[config.mk]
export PLATFORM = ihp-sg13g2
export DESIGN_NAME = muldiv_unit_flat
export DESIGN_NICKNAME = d
export VERILOG_FILES = /design/src/rtl/muldiv_pkg.sv /design/src/rtl/muldiv_if.sv /design/src/rtl/muldiv_step.sv /design/src/rtl/muldiv_unit.sv /design/src/flat_wrapper.sv
export SDC_FILE = /design/constraint.sdc
export NUM_CORES = 1
export LEC_CHECK = 0
export ABC_AREA = 1
export ABC_CLOCK_PERIOD_IN_PS = 8100
export BUFFER_PORTS_ARGS = -buffer_cell sg13g2_buf_4
export CELL_PAD_IN_SITES_DETAIL_PLACEMENT = 1
export CELL_PAD_IN_SITES_GLOBAL_PLACEMENT = 1
export CORE_UTILIZATION = 45
export CTS_CLUSTER_SIZE = 6
export DETAILED_ROUTE_END_ITERATION = 10
export PLACE_DENSITY_LB_ADDON = 0.3
export SLEW_MARGIN = 10
export SYNTH_ARGS = -nofsm -noshare
export SYNTH_HDL_FRONTEND = slang
export SYNTH_SLANG_ARGS = --single-unit
[constraint.sdc]
create_clock -name clk -period 8.1 [get_ports clk]
set_input_delay 0.81 -clock clk [delete_from_list [all_inputs] [get_ports clk]]
set_output_delay 0.81 -clock clk [all_outputs]
set_load 0.02 [all_outputs]
[src/rtl/muldiv_pkg.sv]
// Shared types and sizing helpers for the iterative multiply/divide engine.
package muldiv_pkg;

  typedef enum logic [1:0] {
    MUL   = 2'b00,
    MULHU = 2'b01,
    DIVU  = 2'b10,
    REMU  = 2'b11
  } muldiv_op_t;

  typedef enum logic [1:0] {
    IDLE = 2'd0,
    BUSY = 2'd1,
    DONE = 2'd2
  } muldiv_state_t;

  localparam int DEFAULT_DATA_WIDTH = 32;

  function automatic int count_width(input int width);
    return $clog2(width) + 1;
  endfunction

  localparam int COUNT_W = count_width(DEFAULT_DATA_WIDTH);

endpackage

[src/rtl/muldiv_if.sv]
// Execute-stage handshake between the pipeline (master) and the mul/div unit (slave).
interface muldiv_if #(
  parameter int DATA_WIDTH = 32
);
  logic                  start_E;
  logic [1:0]            muldivOp_E;
  logic [DATA_WIDTH-1:0] srcA_E;
  logic [DATA_WIDTH-1:0] srcB_E;
  logic                  flush_E;
  logic                  stall_E;
  logic                  done_E;
  logic [DATA_WIDTH-1:0] result_E;

  modport master (
    output start_E, muldivOp_E, srcA_E, srcB_E, flush_E,
    input  stall_E, done_E, result_E
  );

  modport slave (
    input  start_E, muldivOp_E, srcA_E, srcB_E, flush_E,
    output stall_E, done_E, result_E
  );
endinterface

[src/rtl/muldiv_step.sv]
// One combinational iteration: shift-add multiply or restoring-divide step.
module muldiv_step #(
  parameter int DATA_WIDTH = 32
) (
  input  logic                    is_div,
  input  logic [2*DATA_WIDTH-1:0] acc_in,
  input  logic [DATA_WIDTH-1:0]   src_in,
  input  logic [DATA_WIDTH-1:0]   operand,
  output logic [2*DATA_WIDTH-1:0] acc_out,
  output logic [DATA_WIDTH-1:0]   src_out
);
  localparam int W = DATA_WIDTH;

  logic [W:0]   sum;
  logic [W:0]   rem_shift;
  logic [W-1:0] diff;

  // acc holds {upper product, lower product} for multiply, {remainder, quotient} for divide
  always_comb begin
    sum       = {1'b0, acc_in[2*W-1:W]} + (src_in[0] ? {1'b0, operand} : '0);
    rem_shift = {acc_in[2*W-1:W], src_in[W-1]};
    diff      = rem_shift[W-1:0] - operand;
    if (is_div) begin
      src_out = {src_in[W-2:0], 1'b0};
      if (rem_shift >= {1'b0, operand}) begin
        acc_out = {diff, acc_in[W-2:0], 1'b1};
      end else begin
        acc_out = {rem_shift[W-1:0], acc_in[W-2:0], 1'b0};
      end
    end else begin
      src_out = {1'b0, src_in[W-1:1]};
      acc_out = {sum, acc_in[W-1:1]};
    end
  end
endmodule

[src/rtl/muldiv_unit.sv]
// Iterative unsigned MUL/MULHU/DIVU/REMU engine; stalls the pipeline while busy
// and presents the result for exactly one cycle.
module muldiv_unit
  import muldiv_pkg::*;
#(
  parameter int DATA_WIDTH = 32
) (
  input logic      clk,
  input logic      rst,
  muldiv_if.slave  bus
);
  localparam int W     = DATA_WIDTH;
  localparam int CNT_W = count_width(DATA_WIDTH);

  localparam logic [1:0] S_IDLE = IDLE;
  localparam logic [1:0] S_BUSY = BUSY;
  localparam logic [1:0] S_DONE = DONE;

  logic [1:0]       state;
  logic [CNT_W-1:0] count;
  logic [2*W-1:0]   acc;
  logic [2*W-1:0]   acc_next;
  logic [W-1:0]     src;
  logic [W-1:0]     src_next;
  logic [W-1:0]     operand;
  logic [W-1:0]     result;
  muldiv_op_t       op;
  logic             div_zero;
  logic             start_ok;
  logic             new_div_zero;

  assign start_ok     = (state == S_IDLE) && bus.start_E && !bus.flush_E;
  assign new_div_zero = bus.muldivOp_E[1] && (bus.srcB_E == '0);

  muldiv_step #(.DATA_WIDTH(W)) u_step (
    .is_div  (op[1]),
    .acc_in  (acc),
    .src_in  (src),
    .operand (operand),
    .acc_out (acc_next),
    .src_out (src_next)
  );

  // src is the operand consumed bit by bit (multiplier or dividend); operand stays fixed
  always_ff @(posedge clk or posedge rst) begin
    if (rst) begin
      state    <= S_IDLE;
      count    <= '0;
      acc      <= '0;
      src      <= '0;
      operand  <= '0;
      op       <= MUL;
      div_zero <= 1'b0;
    end else if (bus.flush_E) begin
      state    <= S_IDLE;
      count    <= '0;
      acc      <= '0;
      div_zero <= 1'b0;
    end else begin
      case (state)
        S_IDLE: begin
          if (bus.start_E) begin
            op       <= muldiv_op_t'(bus.muldivOp_E);
            count    <= '0;
            acc      <= '0;
            div_zero <= new_div_zero;
            if (bus.muldivOp_E[1]) begin
              src     <= bus.srcA_E;
              operand <= bus.srcB_E;
            end else begin
              src     <= bus.srcB_E;
              operand <= bus.srcA_E;
            end
            state <= new_div_zero ? S_DONE : S_BUSY;
          end
        end
        S_BUSY: begin
          acc   <= acc_next;
          src   <= src_next;
          count <= count + CNT_W'(1);
          if (count == CNT_W'(W - 1)) begin
            state <= S_DONE;
          end
        end
        S_DONE:  state <= S_IDLE;
        default: state <= S_IDLE;
      endcase
    end
  end

  // On divide-by-zero src still holds the untouched dividend
  always_comb begin
    result = '0;
    if (state == S_DONE) begin
      case (op)
        MUL:     result = acc[W-1:0];
        MULHU:   result = acc[2*W-1:W];
        DIVU:    result = div_zero ? '1 : acc[W-1:0];
        REMU:    result = div_zero ? src : acc[2*W-1:W];
        default: result = '0;
      endcase
    end
  end

  assign bus.result_E = result;
  assign bus.done_E   = (state == S_DONE);
  assign bus.stall_E  = !rst && (start_ok || (state == S_BUSY));

endmodule

[src/flat_wrapper.sv]
// flat-port wrapper written by rule: the top's interface ports become plain ports
module muldiv_unit_flat import muldiv_pkg::*;
#(
  parameter int DATA_WIDTH = 32
)
  (clk, rst, bus_start_E, bus_muldivOp_E, bus_srcA_E, bus_srcB_E, bus_flush_E, bus_stall_E, bus_done_E, bus_result_E);
  muldiv_if #(.DATA_WIDTH(DATA_WIDTH)) bus_i ();
  input logic clk;
  input logic rst;
  input wire logic [$bits(bus_i.start_E)-1:0] bus_start_E;
  input wire logic [$bits(bus_i.muldivOp_E)-1:0] bus_muldivOp_E;
  input wire logic [$bits(bus_i.srcA_E)-1:0] bus_srcA_E;
  input wire logic [$bits(bus_i.srcB_E)-1:0] bus_srcB_E;
  input wire logic [$bits(bus_i.flush_E)-1:0] bus_flush_E;
  output wire logic [$bits(bus_i.stall_E)-1:0] bus_stall_E;
  output wire logic [$bits(bus_i.done_E)-1:0] bus_done_E;
  output wire logic [$bits(bus_i.result_E)-1:0] bus_result_E;
  assign bus_i.start_E = bus_start_E;
  assign bus_i.muldivOp_E = bus_muldivOp_E;
  assign bus_i.srcA_E = bus_srcA_E;
  assign bus_i.srcB_E = bus_srcB_E;
  assign bus_i.flush_E = bus_flush_E;
  assign bus_stall_E = bus_i.stall_E;
  assign bus_done_E = bus_i.done_E;
  assign bus_result_E = bus_i.result_E;
  muldiv_unit #(.DATA_WIDTH(DATA_WIDTH)) u_core (.clk(clk), .rst(rst), .bus(bus_i));
endmodule
[ihp-sg13g2_excerpts/config.mk]
# Excerpt of ihp-sg13g2/config.mk
# The design's config.mk overrides what is set with ?=.
export DONT_USE_CELLS += \
sg13g2_lgcp_1 \
sg13g2_sighold \
sg13g2_slgcp_1 \
sg13g2_dfrbp_2
export CORE_MARGIN ?= 17.5
export PLACE_DENSITY ?= 0.65
export MIN_ROUTING_LAYER    ?= Metal2
export MAX_ROUTING_LAYER    ?= Metal5
[ihp-sg13g2_excerpts/tech.lef]
# Excerpt of ihp-sg13g2/lef/sg13g2_tech.lef
LAYER Metal1
  TYPE ROUTING ;
  DIRECTION HORIZONTAL ;
  PITCH 0.42 ;
  WIDTH 0.16 ;
END Metal1
LAYER Metal2
  TYPE ROUTING ;
  DIRECTION VERTICAL ;
  PITCH 0.48 ;
  WIDTH 0.20 ;
END Metal2
LAYER Metal3
  TYPE ROUTING ;
  DIRECTION HORIZONTAL ;
  PITCH 0.42 ;
  WIDTH 0.20 ;
END Metal3
LAYER Metal4
  TYPE ROUTING ;
  DIRECTION VERTICAL ;
  PITCH 0.48 ;
  WIDTH 0.20 ;
END Metal4
LAYER Metal5
  TYPE ROUTING ;
  DIRECTION HORIZONTAL ;
  PITCH 0.42 ;
  WIDTH 0.20 ;
END Metal5
# Excerpt of ihp-sg13g2/lef/sg13g2_stdcell.lef
SITE CoreSite
  CLASS CORE ;
  SIZE 0.48 BY 3.78 ;
END CoreSite
[ihp-sg13g2_excerpts/setRC.tcl]
# Excerpt of ihp-sg13g2/setRC.tcl
# Resistance in kohm and capacitance in pF, per um of wire. Final timing uses extracted values instead.
set_layer_rc -layer Metal2 -resistance 2.53519E-03 -capacitance 1.69121E-04
set_layer_rc -layer Metal3 -resistance 1.54329E-03 -capacitance 1.82832E-04
set_layer_rc -layer Metal4 -resistance 6.31424E-04 -capacitance 1.66454E-04
set_layer_rc -layer Metal5 -resistance 6.84051E-04 -capacitance 8.57431E-05
set_wire_rc -signal -resistance 2.07259E-03 -capacitance 1.73072E-04
set_wire_rc -clock -resistance 2.48603E-03 -capacitance 1.44812E-04
[ihp-sg13g2_excerpts/cells.lib]
/* An excerpt, not the whole library; the values are those that the flow read. Cells: for some kinds
   of gate, the type with the most total area after synthesis of the first run. Some cells of the
   worst setup path after layout of the first run are included. Some of that path's arcs have their
   delay table, with only the index points near the path's slews and loads. Everything else is left
   out. */
/* ihp-sg13g2/lib/sg13g2_stdcell_typ_1p20V_25C.lib */
library (sg13g2_stdcell_typ_1p20V_25C) {
  delay_model : table_lookup;
  capacitive_load_unit (1,pf);
  leakage_power_unit : "1pW";
  time_unit : "1ns";
  voltage_unit : "1V";
  input_threshold_pct_fall : 50;
  input_threshold_pct_rise : 50;
  nom_temperature : 25;
  nom_voltage : 1.2;
  output_threshold_pct_fall : 50;
  output_threshold_pct_rise : 50;
  slew_lower_threshold_pct_fall : 20;
  slew_lower_threshold_pct_rise : 20;
  slew_upper_threshold_pct_fall : 80;
  slew_upper_threshold_pct_rise : 80;
  operating_conditions (sg13g2_stdcell_typ_1p20V_25C) {
    process : 1;
    temperature : 25;
    voltage : 1.2;
  }
  lu_table_template (TIMING_DELAY_7x7ds1) {
    variable_1 : input_net_transition;
    variable_2 : total_output_net_capacitance;
  }
  cell (sg13g2_a21oi_1) {
    area : 9.072;
    cell_leakage_power : 114.477;
    pin (Y) {
      direction : "output";
      function : "!((A1*A2)+B1)";
    }
    pin (A1) {
      direction : "input";
      capacitance : 0.00301392;
    }
    pin (A2) {
      direction : "input";
      capacitance : 0.00304949;
    }
    pin (B1) {
      direction : "input";
      capacitance : 0.00287829;
    }
  }
  cell (sg13g2_dfrbpq_1) {
    area : 48.9888;
    cell_leakage_power : 510.516;
    pin (Q) {
      direction : "output";
      function : "IQ";
      timing () {
        related_pin : "CLK";
        timing_sense : non_unate;
        timing_type : rising_edge;
        cell_rise (TIMING_DELAY_7x7ds1) {
          index_1 ("0.0186, 0.0966, 0.174");
          index_2 ("0.001, 0.0234, 0.039");
          values ( \
            "0.156312, 0.221556, 0.264872", \
            "0.193883, 0.259702, 0.303134", \
            "0.219552, 0.28525, 0.328671" \
          );
        }
      }
    }
    pin (CLK) {
      direction : "input";
      capacitance : 0.00276968;
    }
    pin (D) {
      direction : "input";
      capacitance : 0.00141962;
    }
    pin (RESET_B) {
      direction : "input";
      capacitance : 0.00508666;
    }
    ff (IQ,IQN) {
      clear : "RESET_B'";
      clocked_on : "CLK";
      next_state : "D";
    }
  }
  cell (sg13g2_nand2_1) {
    area : 7.2576;
    cell_leakage_power : 81.2456;
    pin (Y) {
      direction : "output";
      function : "!(A*B)";
    }
    pin (A) {
      direction : "input";
      capacitance : 0.00288593;
    }
    pin (B) {
      direction : "input";
      capacitance : 0.00297812;
    }
  }
  cell (sg13g2_nand2_2) {
    area : 10.8864;
    pin (Y) {
      direction : "output";
      function : "!(A*B)";
      timing () {
        related_pin : "A";
        timing_sense : negative_unate;
        timing_type : combinational;
        cell_fall (TIMING_DELAY_7x7ds1) {
          index_1 ("0.0186, 0.0966, 0.174");
          index_2 ("0.001, 0.0468, 0.078");
          values ( \
            "0.027759, 0.128487, 0.194985", \
            "0.0486642, 0.169885, 0.237191", \
            "0.0604594, 0.205843, 0.277278" \
          );
        }
      }
    }
    pin (A) {
      direction : "input";
      capacitance : 0.00559162;
    }
    pin (B) {
      direction : "input";
      capacitance : 0.00571313;
    }
  }
  cell (sg13g2_nor2b_2) {
    area : 12.7008;
    pin (Y) {
      direction : "output";
      function : "!(A+!B_N)";
      timing () {
        related_pin : "A";
        timing_sense : negative_unate;
        timing_type : combinational;
        cell_fall (TIMING_DELAY_7x7ds1) {
          index_1 ("0.0186, 0.0966, 0.174");
          index_2 ("0.001, 0.0468");
          values ( \
            "0.0200522, 0.0762119", \
            "0.0392955, 0.122412", \
            "0.0494213, 0.157155" \
          );
        }
      }
    }
    pin (A) {
      direction : "input";
      capacitance : 0.00567165;
    }
    pin (B_N) {
      direction : "input";
      capacitance : 0.00268047;
    }
  }
  cell (sg13g2_o21ai_1) {
    area : 9.072;
    cell_leakage_power : 126.64;
    pin (Y) {
      direction : "output";
      function : "!((A1+A2)*B1)";
      timing () {
        related_pin : "A2";
        timing_sense : negative_unate;
        timing_type : combinational;
        cell_rise (TIMING_DELAY_7x7ds1) {
          index_1 ("0.0186, 0.0966, 0.174");
          index_2 ("0.001, 0.0234");
          values ( \
            "0.0584838, 0.216364", \
            "0.0878974, 0.251992", \
            "0.108542, 0.286795" \
          );
        }
      }
    }
    pin (A1) {
      direction : "input";
      capacitance : 0.00337155;
    }
    pin (A2) {
      direction : "input";
      capacitance : 0.0033406;
    }
    pin (B1) {
      direction : "input";
      capacitance : 0.00320963;
    }
  }
}
== Use of the excerpt's cells after synthesis of the first run ==
{| class="wikitable"
|+ Instances and area
! library cell !! count !! total area (um^2)
|-
| dfrbpq_1 || 139 || 6809.4
|-
| nand2_1 || 359 || 2605.5
|-
| o21ai_1 || 245 || 2222.6
|-
| a21oi_1 || 165 || 1496.9
|-
| nand2_2 || 38 || 413.7
|-
| nor2b_2 || 2 || 25.4
|-
| types not in the excerpt (26) || 812 || 6841.1
|-
| total || 1760 || 20414.6
|}

== Slew, load and delay along the final worst setup path of the first run ==
Loads are pin plus wire capacitance. Wire resistance can move a delay away from a plain table lookup.

* Kind: reg2reg
* Clock arrival at the launching flip-flop: 0.3812 ns

{| class="wikitable"
|+ Arcs
! library cell !! timing arc !! transitions !! wire delay to the input (ns) !! slew at the input (ns) !! load (pF) !! cell delay (ns)
|-
| dfrbpq_1 || CLK->Q || rise->rise || 0.0000 || 0.0255 || 0.0308 || 0.2454
|-
| xnor2_1 || B->Y || rise->rise || 0.0003 || 0.1305 || 0.0127 || 0.1607
|-
| nor2b_2 || B_N->Y || rise->rise || 0.0001 || 0.1418 || 0.0073 || 0.1499
|-
| nor2b_2 || A->Y || rise->fall || 0.0001 || 0.0559 || 0.0147 || 0.0498
|-
| o21ai_1 || A2->Y || fall->rise || 0.0002 || 0.0394 || 0.0088 || 0.1220
|-
| nand3_1 || A->Y || rise->fall || 0.0001 || 0.1211 || 0.0109 || 0.1423
|-
| nand2_2 || A->Y || fall->rise || 0.0001 || 0.1218 || 0.0090 || 0.0592
|-
| nand3_1 || A->Y || rise->fall || 0.0001 || 0.0462 || 0.0090 || 0.1033
|-
| nand2_2 || A->Y || fall->rise || 0.0001 || 0.1065 || 0.0074 || 0.0533
|-
| nand3_1 || A->Y || rise->fall || 0.0001 || 0.0432 || 0.0100 || 0.1081
|-
| nand2_2 || A->Y || fall->rise || 0.0001 || 0.1143 || 0.0090 || 0.0578
|-
| nand3_1 || A->Y || rise->fall || 0.0001 || 0.0450 || 0.0149 || 0.1392
|-
| [14 not listed] || -- || -- || -- || -- || -- || --
|-
| nand2_2 || A->Y || fall->rise || 0.0003 || 0.0552 || 0.0112 || 0.0464
|-
| nand3_1 || A->Y || rise->fall || 0.0002 || 0.0391 || 0.0078 || 0.0932
|-
| nand2_2 || A->Y || fall->rise || 0.0001 || 0.0935 || 0.0128 || 0.0612
|-
| nand2_2 || A->Y || rise->fall || 0.0001 || 0.0479 || 0.0134 || 0.0649
|-
| nand3_1 || A->Y || fall->rise || 0.0001 || 0.0543 || 0.0450 || 0.1692
|-
| inv_4 || A->Y || rise->fall || 0.0005 || 0.2073 || 0.0239 || 0.0717
|-
| buf_1 || A->X || fall->fall || 0.0001 || 0.0518 || 0.0418 || 0.1628
|-
| buf_1 || A->X || fall->fall || 0.0009 || 0.1345 || 0.0311 || 0.1695
|-
| nand2_1 || A->Y || fall->rise || 0.0006 || 0.1027 || 0.0044 || 0.0580
|-
| nand3_1 || A->Y || rise->fall || 0.0000 || 0.0440 || 0.0064 || 0.0858
|-
| nand2_1 || A->Y || fall->rise || 0.0001 || 0.0795 || 0.0039 || 0.0495
|-
| o21ai_1 || B1->Y || rise->fall || 0.0000 || 0.0581 || 0.0019 || 0.0454
|}

* Data arrival time: 3.9315 ns
* Data required time: 8.3416 ns
* Slack: 4.4101 ns

==> impl_metrics.tcl, run 1 <==
set metrics [dict create \
    status "finished, violations left" \
    violations "fanout limit" \
    clock_latency_ps 390 \
    hold_ws_ps 283 \
    leakage_nw 1200 \
    p_int_mw 1.86 \
    synth_flop_cell "dfrbpq_1" \
    ys_seq_area_frac 0.334 \
    dpl_cell_area_sq_um 22000 \
    yosysWarnings 1 \
    dp_hpwl_um 46600 \
    tapCellCount 0 \
    switching_share 0.290 \
    place_congestion 0.533 \
    finalSetupViolCount 0 \
    p_comb_frac 0.233 \
    max-vdd-ir-drop_mv 3.00 \
    cp_max_fo 7 \
    first_pass_iters 5 \
    first_global_vias 12900 \
    grt_pass1_wl_um 90000 \
    cap_violations 0 \
    seqPwrFrac 0.436 \
    die_area_sq_um 61500 \
    arrival_ps 3930 \
    wire_per_inst_um 29.9 \
    die_x_um 248 \
    relSlewSlack 0.749 \
    vias 12900 \
    drive_above_1_share 0.104 \
    fmax_mhz 271 \
    syn-cell-area_sq_um 20400 \
    worstHoldPathType "reg2reg" \
    num_antenna_cells 0 \
    area_growth_pct 15.4 \
    grt_max_degree 17 \
    h-tree-depth 5 \
    initial_core_util 0.462 \
    path_class "reg2reg" \
    worst_pin_slew_ps 628 \
    cts_sinks 139 \
    final_util 0.533 \
    startpoint_type "register" \
    ioPinCount 104 \
    crit_path_frequent_cell "nand2_2" \
    p_sw_uw 759 \
    antenna_found_initial 0 \
    layout_commonest_cell "nand2_1" \
    synth_seq_cells 139 \
    critPathCaptureType "register" \
    synthesis.instances 1760 \
    power_mw 2.62 \
    cp_data_required_time_ps 8340 \
    core-area_sq_um 44200 \
    power_density_nw_per_um2 111 \
    port_buffers 103 \
    min_period_over_period 0.456 \
    hold_violations 0 \
    cts_setup_buffers 0 \
    synthesis.nets 1830 \
    cts_root_buf "buf_8" \
    postSynthAreaPerCell_sq_um 11.6 \
    die_h_um 248 \
    grt_use_total 0.125 \
    fin_crit_ps 3690 \
    path_clk_slew_ps 30 \
    overflow 0 \
    rsz0062_at_grt "false" \
    fin_nets 2020 \
    cts-buffers-inserted 49 \
    final_cell_mix "nand2_1 (359), o21ai_1 (245), inv_1 (207)" \
    clk_path_buf_depth 3 \
    max_stage_delay_ps 250 \
    viasPerCell 6.58 \
    rows 55 \
    ant_nets 0 \
    fin_tns_setup_ps 0 \
    power_frac_clock 0.331 \
    drt_iter0_drc 829 \
    maxSlewViolCount 0 \
    yosysUniqueCellTypes 32 \
    post_cts_resized 0 \
    fin_area_sq_um 23600 \
    drv_fanout 1 \
    fin_skew_ps 24.7 \
    cpMaxStageDelayCell "dfrbpq_1" \
    cts_hold_buf 0 \
    wl_um 58500 \
    drc_errors 0 \
    cts_tree "done" \
]
[worst max-delay path: cells and delay by family, from the launching register on]
kind / cells / cell delay [ps]
simple gates: 30 / 2430
compound gates: 3 / 320
xor+xnor: 1 / 160
buf+inv: 3 / 400
flops: 1 / 250
[per-stage QoR]
| step | worst slack [ps] | instances |
|---|---|---|
| floorplan | 4710 | 1760 |
| global placement | 4590 | 1899 |
| detailed placement | 4470 | 1899 |
| CTS | 4440 | 1959 |
| global route | 3990 | 1959 |
| finish | 4410 | 1959 |
[area by class of cell]
class	count	area, sq um
multi-input combinational	1310	11500
clock inverter	11	59.9
sequential	139	6810
timing repair buffer	250	2560
inverter	200	1110
fill	3374	20600
clock buffer	49	1500
[state kept, by name, summed over array words and instances, names as in the netlist]
register         flops
u_core.operand      32
u_core.count         6
u_core.src          32
u_core.op            2
u_core.state         2
u_core.div_zero      1
u_core.acc          64
[power by group through the flow]
stage	registers, mW	logic [mW]	clock network (mW)
global placement	1.15	0.573	0
CTS	1.14	0.603	0.867
finish	1.14	0.611	0.868
global route	1.15	0.677	0.903
floorplan	1.12	0.433	0
detailed placement	1.15	0.594	0
[cells by family after synthesis]
family,after synthesis,share of synthesized area
flip-flops,139,0.334
XOR/XNOR,33,0.0235
AND/OR/NAND/NOR,806,0.320
AO/OA/AOI/OAI,471,0.221
buffers and inverters,311,0.102
[worst paths after layout]
check | to | slack, ps | depth (start not counted) | from
max reg2reg | u_core.acc[51] | 4410 | 37 | u_core.acc[33]
min | u_core.count[4] | 280 | 2 | u_core.count[4]
max in group asynchronous | u_core.operand[5] | 5840 | 8 | rst
max | u_core.acc[51] | 4410 | 37 | u_core.acc[33]
min reg2reg | u_core.count[4] | 280 | 2 | u_core.count[4]
min in group asynchronous | u_core.acc[19] | 710 | 2 | rst
[metal layers]
| layer | track usage | vias up | wire length [um] |
|---|---|---|---|
| Metal1 | - | 6285 | - |
| Metal2 | 0.326 | 6165 | 30700 |
| Metal3 | 0.182 | 437 | 24200 |
| Metal4 | 0.00699 | 0 | 3590 |
| Metal5 | 0 | - | 0 |
[synthesized netlist by cell type (13+ instances only)]
library cell	count	area share
buf_1	91	0.032
a221oi_1	29	0.021
nor3_1	30	0.013
nand3_1	101	0.045
and2_1	13	0.0058
nor2_1	160	0.057
a21oi_1	165	0.073
nor2b_1	39	0.017
nand2_1	359	0.13
nand2b_1	33	0.015
nand2_2	38	0.020
o21ai_1	245	0.11
a22oi_1	26	0.014
xnor2_1	26	0.018
dfrbpq_1	139	0.33
inv_1	196	0.052
Note: power is estimated with default switching activity, not from simulation.
==> inputs of run 2 (changes only) <==
--- a/config.mk
+++ b/config.mk
@@ -6,11 +6,11 @@
 export NUM_CORES = 1
 export LEC_CHECK = 0
 export ABC_AREA = 1
-export ABC_CLOCK_PERIOD_IN_PS = 8100
+export ABC_CLOCK_PERIOD_IN_PS = 3100
 export BUFFER_PORTS_ARGS = -buffer_cell sg13g2_buf_4
 export CELL_PAD_IN_SITES_DETAIL_PLACEMENT = 1
 export CELL_PAD_IN_SITES_GLOBAL_PLACEMENT = 1
-export CORE_UTILIZATION = 45
+export CORE_UTILIZATION = 42
 export CTS_CLUSTER_SIZE = 6
 export DETAILED_ROUTE_END_ITERATION = 10
 export PLACE_DENSITY_LB_ADDON = 0.3
==> constraint.sdc (replaced) <==
create_clock -name clk -period 3.1 [get_ports clk]
set_input_delay 0.31 -clock clk [delete_from_list [all_inputs] [get_ports clk]]
set_output_delay 0.31 -clock clk [all_outputs]
set_load 0.02 [all_outputs]
==> run 2 against run 1 <==
The flow finishes with violations (fanout limit, setup timing). First-iteration DRC count is 41% higher. Via count is 14% higher. Utilization grew 2.4 points. Total power grew to 2.8 times the previous value. Sequential power rose to 2.6 times the previous value. Largest power group unchanged. Critical endpoint is now u_core.acc[41].
==> impl_metrics.tcl, run 2 (synthesis gave the netlist of run 1 again) <==
set metrics [dict create \
    status "finished, violations left" \
    violations "fanout limit, setup timing" \
    leakage_nw 1210 \
    wl_um 73600 \
    fmax_mhz 255 \
    maxSlewViolCount 0 \
    r2r-start "u_core.operand[2]" \
    startpoint_type "register" \
    wl_metal4_um 8870 \
    place_ws_ps -292 \
    rows 57 \
    cp_max_fo 8 \
    cts-buffers-inserted 49 \
    die_h_um 255 \
    worst_pin_slew_ps 419 \
    initial_core_util 0.431 \
    cpMaxStageDelayCell "dfrbpq_2" \
    min_period_over_period 1.27 \
    overflow 0 \
    viasPerCell 6.56 \
    tapCellCount 0 \
    first_pass_iters 5 \
    fillers 3602 \
    wl_metal3_um 27400 \
    cp_top_family "simple AND/OR/NAND/NOR gates" \
    layout_commonest_cell "buf_1" \
    instances_no_fill 2236 \
    antenna_found_initial 0 \
    fin_crit_ps 3920 \
    seqCellArea_sq_um 6820 \
    final_util 0.557 \
    cts_hold_buf 0 \
    ioPinCount 104 \
    fin_area_sq_um 26400 \
    arrival_ps 4150 \
    critPathBufInv 5 \
    path_clk_slew_ps 40 \
    fin_skew_ps 23.8 \
    drv_fanout 1 \
    metal2_length_um 37300 \
    final_cell_mix "buf_1 (387), nand2_1 (315), o21ai_1 (245)" \
    placedCellCount 1966 \
    port_buffers 103 \
    hold_ws_ps 159 \
    power_density_nw_per_um2 281 \
    area_growth_pct 29.2 \
    fin_nets 2297 \
    cts_tree "done" \
    vias 14700 \
    rsz0062_at_grt "true" \
    regMostFlops "u_core.acc" \
    crit_path_frequent_cell "nand2_2" \
    die_area_sq_um 65300 \
    reg.largest.list "u_core.acc x64, u_core.operand x32, u_core.src x32" \
    clk_path_buf_depth 3 \
    cap_violations 0 \
    grt_use_total 0.144 \
    multiInputGateArea_sq_um 11700 \
    cts_root_buf "buf_8" \
    fin_tns_setup_ps -23290 \
    ant_nets 0 \
    path_class "reg2reg" \
    finalSetupViolCount 33 \
    place_congestion 0.528 \
    setup.worst_path.start "u_core.operand[2]" \
    hold_violations 0 \
    num_antenna_cells 0 \
    wire_per_inst_um 32.9 \
    drive_above_1_share 0.137 \
    worstHoldPathType "in2reg" \
    clock_latency_ps 390 \
    grt_max_degree 17 \
    setup_ws_ps -825 \
    core-area_sq_um 47400 \
    cts_sinks 139 \
    critPathCaptureType "register" \
    h-tree-depth 5 \
    power_mw 7.40 \
    max-vdd-ir-drop_mv 7.37 \
    first_global_vias 14500 \
    dp_hpwl_um 48300 \
    largest_register_ff_count 64 \
    die_x_um 255 \
    cp_data_required_time_ps 3320 \
    min_from "bus_start_E" \
    drc_errors 0 \
    relSlewSlack 0.833 \
    max_stage_delay_ps 200 \
    dpl_cell_area_sq_um 22500 \
    grt_pass1_wl_um 108000 \
    drt_iter0_drc 1166 \
]
run 2: changes by cell type in the layout (fill, tap and decap cells not counted), moves of 9 or more:
cell     previous run  this run
nand2_2            38        82
buf_2               0        14
buf_16             16        25
nand2_1           359       315
buf_8              33        43
buf_1             147       387
run 2: cell type report:
type                       instances  share of cell area
clock buffer                      49              0.0570
clock inverter                    11             0.00227
inverter                         200              0.0425
multi-input combinational       1310               0.445
sequential                       139               0.259
timing repair buffer             527               0.195
run 2: final timing paths:
path / end / depth (start not counted) / slack (ps)
worst max-delay path: u_core.acc[41] / 39 / -820
worst min-delay path: u_core.state[1] / 3 / 160
worst max register to register: u_core.acc[41] / 39 / -820
worst min register to register: u_core.count[4] / 2 / 300
max in group asynchronous: u_core.src[3] / 5 / 1890
min in group asynchronous: u_core.src[26] / 2 / 330
run 2: power breakdown:
group / total (mW) / switching [mW] / internal (mW)
combinational: 2.10 / 1.33 / 0.767
clock: 2.30 / 0.758 / 1.54
sequential: 3.00 / 0.206 / 2.80
run 2: per-layer routing:
metal   GRT usage  share of wire
Metal3      0.192           0.37
Metal5          0        0.00067
Metal4     0.0395           0.12
Metal2      0.366           0.51
run 2: timing repair:
item	in CTS	in global routing
setup buffers	214	33
gates resized for setup	56	65
pin swaps	19	23
endpoints found under the hold margin	0	0
cloned	0	0
endpoints found under the setup margin	33	33
run 2: worst register-to-register path, delay by kind of cell (launching register included):
| kind | cells | stage delay [ps] |
|---|---|---|
| and+or+nand+nor | 30 | 2520 |
| buffers and inverters | 5 | 480 |
| AOI/OAI and AO/OA | 3 | 430 |
| DFF | 1 | 200 |
| xor gates and xnor gates | 1 | 130 |
==> inputs of run 3 (changes only) <==
--- a/config.mk
+++ b/config.mk
@@ -6,8 +6,9 @@
 export NUM_CORES = 1
 export LEC_CHECK = 0
 export ABC_AREA = 1
-export ABC_CLOCK_PERIOD_IN_PS = 3100
+export ABC_CLOCK_PERIOD_IN_PS = 3550
 export BUFFER_PORTS_ARGS = -buffer_cell sg13g2_buf_4
+export CAP_MARGIN = 20
 export CELL_PAD_IN_SITES_DETAIL_PLACEMENT = 1
 export CELL_PAD_IN_SITES_GLOBAL_PLACEMENT = 1
 export CORE_UTILIZATION = 42
==> constraint.sdc (replaced) <==
create_clock -name clk -period 3.55 [get_ports clk]
set_input_delay 0.355 -clock clk [delete_from_list [all_inputs] [get_ports clk]]
set_output_delay 0.355 -clock clk [all_outputs]
set_load 0.02 [all_outputs]
==> run 3 against run 2 <==
The run ends with fanout limit unresolved. Clock power shrank 14%. Die area is the same. Utilization shrank 4.7 points. Largest power group unchanged. Non-clock buffer count shrank 242. Via count shrank 12%. Flip-flop and latch count is the same. Total power shrank 18%. Worst hold slack gained 1.3 ps. Register-to-register slack gained 920 ps. Design area shrank 8.4%. Highest routed layer unchanged. Sequential share of layout area grew 2.4 points. Critical path depth shrank 2.
==> impl_metrics.tcl, run 3 (synthesis gave the netlist of run 1 again) <==
set metrics [dict create \
    status "finished, violations left" \
    violations "fanout limit" \
    fin_area_sq_um 24200 \
    highest_layer "Metal5" \
    die_h_um 255 \
    overflow 0 \
    reg.largest.list "u_core.acc x64, u_core.operand x32, u_core.src x32" \
    p_comb_frac 0.242 \
    fin_crit_ps 3460 \
    fin_tns_setup_ps 0 \
    regMostFlops "u_core.acc" \
    grt_max_degree 17 \
    clk_path_buf_depth 3 \
    fin_skew_ps 7.91 \
    drt_iter0_drc 795 \
    cts_root_buf "buf_8" \
    cp_max_fo 7 \
    fmax_mhz 289 \
    first_global_vias 12800 \
    power_density_nw_per_um2 250 \
    wl_um 59400 \
    vias 12900 \
    min_period_over_period 0.974 \
    num_antenna_cells 0 \
    wl_metal4_um 3520 \
    largest_register_ff_count 64 \
    place_congestion 0.531 \
    arrival_ps 3700 \
    die_x_um 255 \
    leakage_nw 1370 \
    cap_violations 0 \
    seqCellArea_sq_um 6830 \
    wl_metal3_um 24100 \
    ioPinCount 104 \
    max_stage_delay_ps 220 \
    max-vdd-ir-drop_mv 6.19 \
    dp_hpwl_um 47200 \
    cpMaxStageDelayCell "dfrbpq_2" \
    initial_core_util 0.431 \
    drv_fanout 1 \
    multiInputGateArea_sq_um 11600 \
    tapCellCount 0 \
    area_growth_pct 18.3 \
    die_area_sq_um 65300 \
    cts-buffers-inserted 49 \
    antenna_found_initial 0 \
    drc_errors 0 \
    cts_sinks 139 \
    placedCellCount 1901 \
    layout_commonest_cell "nand2_1" \
    grt_pass1_wl_um 89800 \
    clock_latency_ps 370 \
    dpl_cell_area_sq_um 22000 \
    worst_pin_slew_ps 542 \
    seqPwrFrac 0.433 \
    startpoint_type "register" \
    ant_nets 0 \
    first_pass_iters 5 \
    core-area_sq_um 47400 \
    p_int_mw 4.30 \
    rows 57 \
    p_sw_mw 1.75 \
    final_cell_mix "nand2_1 (337), o21ai_1 (245), inv_1 (203)" \
    path_clk_slew_ps 30 \
    power_frac_clock 0.326 \
    finalSetupViolCount 0 \
    fin_nets 2055 \
    rsz0062_at_grt "true" \
    path_class "reg2reg" \
    drive_above_1_share 0.128 \
    worstHoldPathType "in2reg" \
    fillers 3590 \
    cts_tree "done" \
    wire_per_inst_um 29.8 \
    critPathBufInv 3 \
    metal2_length_um 31700 \
    port_buffers 103 \
    hold_ws_ps 160 \
    cp_data_required_time_ps 3790 \
    grt_use_total 0.117 \
    hold_violations 0 \
    maxSlewViolCount 0 \
    cp_top_family "simple AND/OR/NAND/NOR gates" \
    crit_path_frequent_cell "nand2_2" \
    relSlewSlack 0.784 \
    critPathCaptureType "register" \
    h-tree-depth 5 \
    switching_share 0.289 \
    viasPerCell 6.49 \
    instances_no_fill 1994 \
]
[run 3: cell types whose count changed in the layout (fill, tap and decap cells not counted), sizes merged]
| cell | change |
|---|---|
| buf | -242 |
[run 3: power groups by stage]
stage / Sequential [mW] / Combinational [mW] / Clock (mW)
floorplan: 2.56 / 0.988 / 0
global placement: 2.62 / 1.31 / 0
detailed placement: 2.62 / 1.35 / 0
CTS: 2.61 / 1.37 / 1.97
global route: 2.64 / 1.62 / 2.05
finish: 2.62 / 1.46 / 1.97
[run 3: repair_timing]
action                     CTS  global route
hold buffers                 0             0
setup endpoints to repair   19            33
pin swaps                    1            12
setup buffers                1            33
gates resized for setup      1            64
[run 3: path summary, 6_finish.rpt]
| path | start | to | slack (ps) | cells past startpoint |
|---|---|---|---|---|
| max | u_core.acc[33] | u_core.acc[46] | 90 | 37 |
| min | bus_muldivOp_E[0] | u_core.op[0] | 160 | 3 |
| max reg2reg | u_core.acc[33] | u_core.acc[46] | 90 | 37 |
| min reg2reg | u_core.count[4] | u_core.count[4] | 300 | 2 |
| max in group asynchronous | rst | u_core.acc[3] | 2190 | 6 |
| min in group asynchronous | rst | u_core.acc[23] | 390 | 2 |
[run 3: layout make-up]
| cell class | instances | area share |
|---|---|---|
| clock buffer | 49 | 0.0623 |
| multi-input combinational | 1310 | 0.481 |
| sequential | 139 | 0.283 |
| timing repair buffer | 285 | 0.125 |
| inverter | 200 | 0.0463 |
| clock inverter | 11 | 0.00248 |
[run 3: per-layer routing]
metal,global-route usage,up-vias
Metal5,0,-
Metal4,0.00252,4
Metal3,0.173,397
Metal2,0.308,6174
Metal1,-,6361
[run 3: metrics by stage]
step | utilization | power (mW) | setup WS (ps)
global route | 0.510 | 6.31 | -206
detailed placement | 0.465 | 3.98 | 20.2
finish | 0.510 | 6.05 | 92.6
CTS | 0.498 | 5.95 | 0.00355
floorplan | - | 3.55 | 615
global placement | 0.465 | 3.92 | 170
[run 3: worst register-to-register path, delay by kind of cell (launching register included)]
family	cells	stage delay, ps
AO/OA/AOI/OAI	3	330
buffers and inverters	3	250
XOR/XNOR	1	120
flip-flops	1	220
AND/OR/NAND/NOR	30	2420
